==> src/rtl/tdm_demux.sv <==
// tdm_demux: splits a time-division-multiplexed sample stream into
// full-width frames of NCH slots, each WIDTH bits wide.
//
// A frame starts on a din_valid sample flagged by frame_sync (slot 0).
// Slots 1..NCH-1 follow on later valid samples, and idle gaps may occur
// between them. When the last slot arrives, the whole frame is presented
// on dout at that same clock edge, and dout_valid pulses for one cycle.
//
// Framing errors pulse sync_err for one cycle:
//   - a sync that arrives before a frame is complete restarts the frame;
//   - a missing sync where slot 0 was expected drops back to hunting.
//
// Optional feature: define TDM_DEMUX_FRAME_CNT_EN to add a 16-bit frame_cnt
// output. It counts completed frames.
module tdm_demux #(
  parameter int WIDTH = 8,
  parameter int NCH   = 4
) (
  input  logic                 clk,
  input  logic                 rst,
  input  logic [WIDTH-1:0]     din,
  input  logic                 din_valid,
  input  logic                 frame_sync,
  output logic [NCH*WIDTH-1:0] dout,
  output logic                 dout_valid,
  output logic                 locked,
  output logic                 sync_err
`ifdef TDM_DEMUX_FRAME_CNT_EN
  ,
  output logic [15:0]          frame_cnt
`endif
);

  localparam int CW = (NCH > 1) ? $clog2(NCH) : 1;
  localparam logic [CW-1:0] LAST_SLOT = CW'(NCH - 1);

  typedef enum logic {
    HUNT   = 1'b0,
    LOCKED = 1'b1
  } state_t;

  state_t state;
  state_t state_next;

  logic [CW-1:0] cnt;
  logic [CW-1:0] cnt_next;

  // Only slots 0..NCH-2 need storage. The last slot goes straight from din
  // into dout at the edge where it arrives, which is what gives zero added
  // latency and no bubble between frames.
  logic [WIDTH-1:0] shadow [NCH-1];

  logic                 store_en;
  logic [CW-1:0]        store_idx;
  logic                 frame_done;
  logic                 err_set;
  logic [NCH*WIDTH-1:0] frame_word;

  // State register and slot counter; reset drops back to hunting for sync
  always_ff @(posedge clk) begin
    if (rst) begin
      state <= HUNT;
      cnt   <= '0;
    end else begin
      state <= state_next;
      cnt   <= cnt_next;
    end
  end

  // Next-state and datapath control, decided only on cycles carrying a sample
  always_comb begin
    state_next = state;
    cnt_next   = cnt;
    store_en   = 1'b0;
    store_idx  = cnt;
    frame_done = 1'b0;
    err_set    = 1'b0;

    if (din_valid) begin
      unique case (state)
        HUNT: begin
          if (frame_sync) begin
            store_en   = 1'b1;
            store_idx  = '0;
            cnt_next   = CW'(1);
            state_next = LOCKED;
          end
        end

        LOCKED: begin
          if (frame_sync) begin
            // A sync that arrives mid-frame is honoured, but the
            // partial frame is abandoned and the error is flagged.
            err_set   = (cnt != '0);
            store_en  = 1'b1;
            store_idx = '0;
            cnt_next  = CW'(1);
          end else if (cnt == '0) begin
            // Slot 0 was expected but no sync was marked: lock is lost.
            err_set    = 1'b1;
            state_next = HUNT;
          end else if (cnt == LAST_SLOT) begin
            frame_done = 1'b1;
            cnt_next   = '0;
          end else begin
            store_en = 1'b1;
            cnt_next = cnt + CW'(1);
          end
        end

        default: begin
          state_next = HUNT;
          cnt_next   = '0;
        end
      endcase
    end
  end

  // Shadow slots collect the first NCH-1 samples of the frame in progress
  always_ff @(posedge clk) begin
    if (rst) begin
      for (int k = 0; k < NCH - 1; k++) begin
        shadow[k] <= '0;
      end
    end else if (store_en) begin
      shadow[store_idx] <= din;
    end
  end

  // Frame to publish: the stored slots plus the last slot taken live from din
  always_comb begin
    frame_word = '0;
    for (int k = 0; k < NCH - 1; k++) begin
      frame_word[k*WIDTH +: WIDTH] = shadow[k];
    end
    frame_word[(NCH-1)*WIDTH +: WIDTH] = din;
  end

  // Registered outputs: dout holds between frames, and the flags are single-cycle pulses
  always_ff @(posedge clk) begin
    if (rst) begin
      dout       <= '0;
      dout_valid <= 1'b0;
      sync_err   <= 1'b0;
    end else begin
      dout_valid <= frame_done;
      sync_err   <= err_set;
      if (frame_done) begin
        dout <= frame_word;
      end
    end
  end

  assign locked = (state == LOCKED);

`ifdef TDM_DEMUX_FRAME_CNT_EN
  // Completed-frame counter, advancing in step with each dout_valid pulse
  always_ff @(posedge clk) begin
    if (rst) begin
      frame_cnt <= '0;
    end else if (frame_done) begin
      frame_cnt <= frame_cnt + 16'd1;
    end
  end
`endif

endmodule

==> config.mk <==
export PLATFORM = ihp-sg13g2
export DESIGN_NAME = tdm_demux
export DESIGN_NICKNAME = d
export VERILOG_FILES = /design/src/rtl/tdm_demux.sv
export SDC_FILE = /design/constraint.sdc
export NUM_CORES = 1
export LEC_CHECK = 0
export ABC_AREA = 1
export BUFFER_PORTS_ARGS = -buffer_cell sg13g2_buf_2
export CAP_MARGIN = 15
export CORE_MARGIN = 20
export CORE_UTILIZATION = 50
export CTS_BUF_LIST = sg13g2_buf_8 sg13g2_buf_16
export DETAILED_ROUTE_END_ITERATION = 16
export GPL_TIMING_DRIVEN = 0
export PLACE_DENSITY = 0.82
export SYNTH_ARGS = -nofsm -noshare
export SYNTH_HDL_FRONTEND = slang
export SYNTH_SLANG_ARGS = --single-unit
==> constraint.sdc <==
create_clock -name clk -period 1.2 [get_ports clk]
set_input_delay 0.06 -clock clk [delete_from_list [all_inputs] [get_ports clk]]
set_output_delay 0.06 -clock clk [all_outputs]
set_load 0.03 [all_outputs]
==> results.sh <==
export IMPL_outcome="finished, violations left"
export IMPL_violations="max-fanout violations"
export IMPL_crit_type="reg2reg"
export IMPL_p_switching_mw=0.869
export IMPL_startpoint_type="register"
export IMPL_holdPathEnd="locked"
export IMPL_synth_cells=317
export IMPL_maxSlewHeadroom_pct=91.9
export IMPL_drv_fanout=1
export IMPL_cp_arrival_ns=1.30
export IMPL_wl_metal4_um=472
export IMPL_nNetsFinal=484
export IMPL_wl_per_cell_um=20.8
export IMPL_grt_usage_pct=7.11
export IMPL_reg2regPathDepth=8
export IMPL_cp_max_fo=8
export IMPL_yosysTopAreaCellShare_pct=58.0
export IMPL_hpwl_um=7580
export IMPL_critical_path_top_delay_family="simple AND/OR/NAND/NOR gates"
export IMPL_die_w_um=142
export IMPL_tightestPinTransition_ns=0.202
export IMPL_hold_violations=0
export IMPL_antennaDiodeCount=0
export IMPL_holdWs_ns=0.0273
export IMPL_clk_pin_slew_worst_paths_ns=0.03
export IMPL_die_area_um2=20000
export IMPL_cts_root_buffer="buf_8"
export IMPL_slowest_stage="dfrbpq_1"
export IMPL_grt_pass1_vias=2484
export IMPL_r2r_setup_slack_ns=0.07
export IMPL_antenna_found_initial=0
export IMPL_drive_above_1_share_pct=19.2
export IMPL_num_tap_cells=0
export IMPL_ios=47
export IMPL_power_density_nw_per_um2=806
export IMPL_cts_tree="built"
export IMPL_r2r_end="dout[23]"
export IMPL_p_seq_share_pct=48.9
export IMPL_fin_skew_ns=0.00379
export IMPL_required_ns=1.37
export IMPL_fin_crit_ns=1.13
export IMPL_netlist_top_cells_count="71 x nand2_1, 70 x nor2_1, 61 x dfrbpq_1, 32 x nand3_1, 24 x nand3b_1"
export IMPL_core_um2=9950
export IMPL_vias=2399
export IMPL_fmax_mhz=885
export IMPL_fin_ws_ns=0.0697
export IMPL_crit_path_end_kind="register"
export IMPL_grt_ovfl_total=0
export IMPL_ys_flop_type="dfrbpq_1"
export IMPL_firstDrtPassIters=4
export IMPL_initial_core_util_pct=51.8
export IMPL_cp_num_cells=8
export IMPL_numClockSinks=61
export IMPL_p_clk_share_pct=47.9
export IMPL_synth_top_cell_by_area="dfrbpq_1"
export IMPL_grt_max_degree=17
export IMPL_swShare_pct=15.2
export IMPL_internal_power_mw=4.86
export IMPL_whs_path_depth=4
export IMPL_io_buffer_count=46
export IMPL_gp_congestion=0.498
export IMPL_maxSlewViolCount=0
export IMPL_fin_crit_sh_pct=94.2
export IMPL_avgSynthCellArea_um2=16.3
export IMPL_crit_chain="nand2_1, nor2_2, buf_2, buf_2, buf_1, nand3b_1, nand2_1, nor2_1"
export IMPL_dp_slack_ns=-0.0225
export IMPL_comb_power_share_pct=3.3
export IMPL_ir_drop_v=0.00679
export IMPL_ant_nets=0
export IMPL_wl_metal2_um=5330
export IMPL_synth_warnings=2
export IMPL_hp_start="din_valid"
export IMPL_design_area_um2=7100
export IMPL_syn_cell_area_um2=5150
export IMPL_first_iter_violations=140
export IMPL_routed_wl_um=9840
export IMPL_power_mw=5.72
export IMPL_fp_dieH_um=142
export IMPL_max_stage_delay_ns=0.23
export IMPL_clock_latency_ns=0.29
export IMPL_drc=0
export IMPL_synth_cell_types=22
export IMPL_reg2reg_from="cnt[1]"
export IMPL_h_tree_depth=4
export IMPL_finalSetupViolCount=0
export IMPL_crit_path_start="cnt[1]"
export IMPL_hold_class="in2reg"
export IMPL_wl_metal3_um=4040
export IMPL_synth_top_cells_by_area="dfrbpq_1 58%, nand2_1 10%, nor2_1 9.9%, nand3b_1 5.9%, nand3_1 5.6%"
export IMPL_num_rows=26
export IMPL_ys_ff_latch=61
export IMPL_synth_seq_area_share_pct=58.0
export IMPL_vias_per_cell=5.07
export IMPL_cap_violations=0
export IMPL_syn_to_final_growth_pct=37.9
export IMPL_rsz0062_at_grt="false"
export IMPL_cts_buffers_inserted=17
export IMPL_synthMostInstantiatedCell="nand2_1"
export IMPL_cts_max_path_buffers=2
export IMPL_fill_cells=470
export IMPL_place_area_um2=6140
export IMPL_p_leak_nw=226
export IMPL_crit_buf_inv=3
export IMPL_grt_first_pass_wirelength_um=15500
power groups by stage:
stage	clock network, mW	registers [mW]	logic [mW]
after floorplan	0	2.82	0.0996
after CTS	2.77	2.80	0.182
final	2.74	2.80	0.188
after global placement	0	2.82	0.147
after detailed placement	0	2.82	0.160
after global routing	2.84	2.80	0.209
layout by cell type (no fill, tap or decap), drive strengths merged:
| master | instances |
|---|---|
| buf | 100 |
| nand2 | 74 |
| nor2 | 73 |
| tiehi | 61 |
| dfrbpq | 61 |
| nand3 | 32 |
| nand3b | 24 |
| inv | 17 |
| dlygate4sd3 | 10 |
| o21ai | 8 |
| nor3 | 4 |
| nor2b | 3 |
| and2 | 3 |
| nor4 | 1 |
| a21oi | 1 |
| xnor2 | 1 |
logic make-up after synthesis:
kind of cell / after synthesis / share of synthesized area (%)
other: 1 / 0.141
AND/OR/NAND/NOR: 214 / 34.6
AO/OA/AOI/OAI: 9 / 1.58
buffers and inverters: 31 / 5.35
XOR/XNOR: 1 / 0.282
flip-flops: 61 / 58.0
layout make-up:
| class | instances | area (um^2) | share of cell area, % |
|---|---|---|---|
| flip-flops and latches | 61 | 2990 | 42.1 |
| multi-input cells | 224 | 1890 | 26.5 |
| clock buffers | 17 | 749 | 10.5 |
| repair buffers | 76 | 738 | 10.4 |
| tie cells | 61 | 443 | 6.23 |
| plain buffers | 17 | 198 | 2.78 |
| inverters | 14 | 83.5 | 1.17 |
| clock inverters | 3 | 16.3 | 0.230 |
layer usage:
layer / GRT usage (%) / vias up / part of all wire, %
Metal1: - / 1312 / -
Metal2: 19.0 / 1011 / 54
Metal3: 10.4 / 76 / 41
Metal4: 0.142 / 0 / 4.8
Metal5: 0 / - / 0
how the worst max path moves through the flow:
stage | endpoint | slack, ns
finish | dout[23] | 0.07
global route | dout[21] | 0.001
CTS | shadow[0][4] | 0.01
detailed placement | dout[21] | -0.02
global placement | dout[25] | 0.18
floorplan | dout[11] | 0.23
repair_timing:
action,CTS,global route
hold endpoints to repair,28,0
resized for setup,1,8
hold buffers,10,0
setup endpoints to repair,14,46
setup buffers,2,0
pin swaps,1,0
metrics by stage:
| step | cells | utilization [%] | setup TNS, ns |
|---|---|---|---|
| 2_1_floorplan | 377 | - | 0 |
| 3_3_place_gp | 423 | 60.3 | 0 |
| 3_5_place_dp | 441 | 61.6 | -0.110 |
| 4_1_cts | 473 | 71.2 | 0 |
| 5_1_grt | 473 | 71.4 | 0 |
| 6_report | 473 | 71.4 | 0 |
registers in the layout (all words and copies together) (netlist names):
signal      flops
cnt             2
dout           32
sync_err        1
shadow         24
locked          1
dout_valid      1
tightest hold or removal path: cells and delay by family:
kind / cells / cell delay [ns]
AO/OA/AOI/OAI: 1 / 0.05
AND/OR/NAND/NOR: 1 / 0.04
buffers and inverters: 2 / 0.13
(Power assumes the default switching activity.)
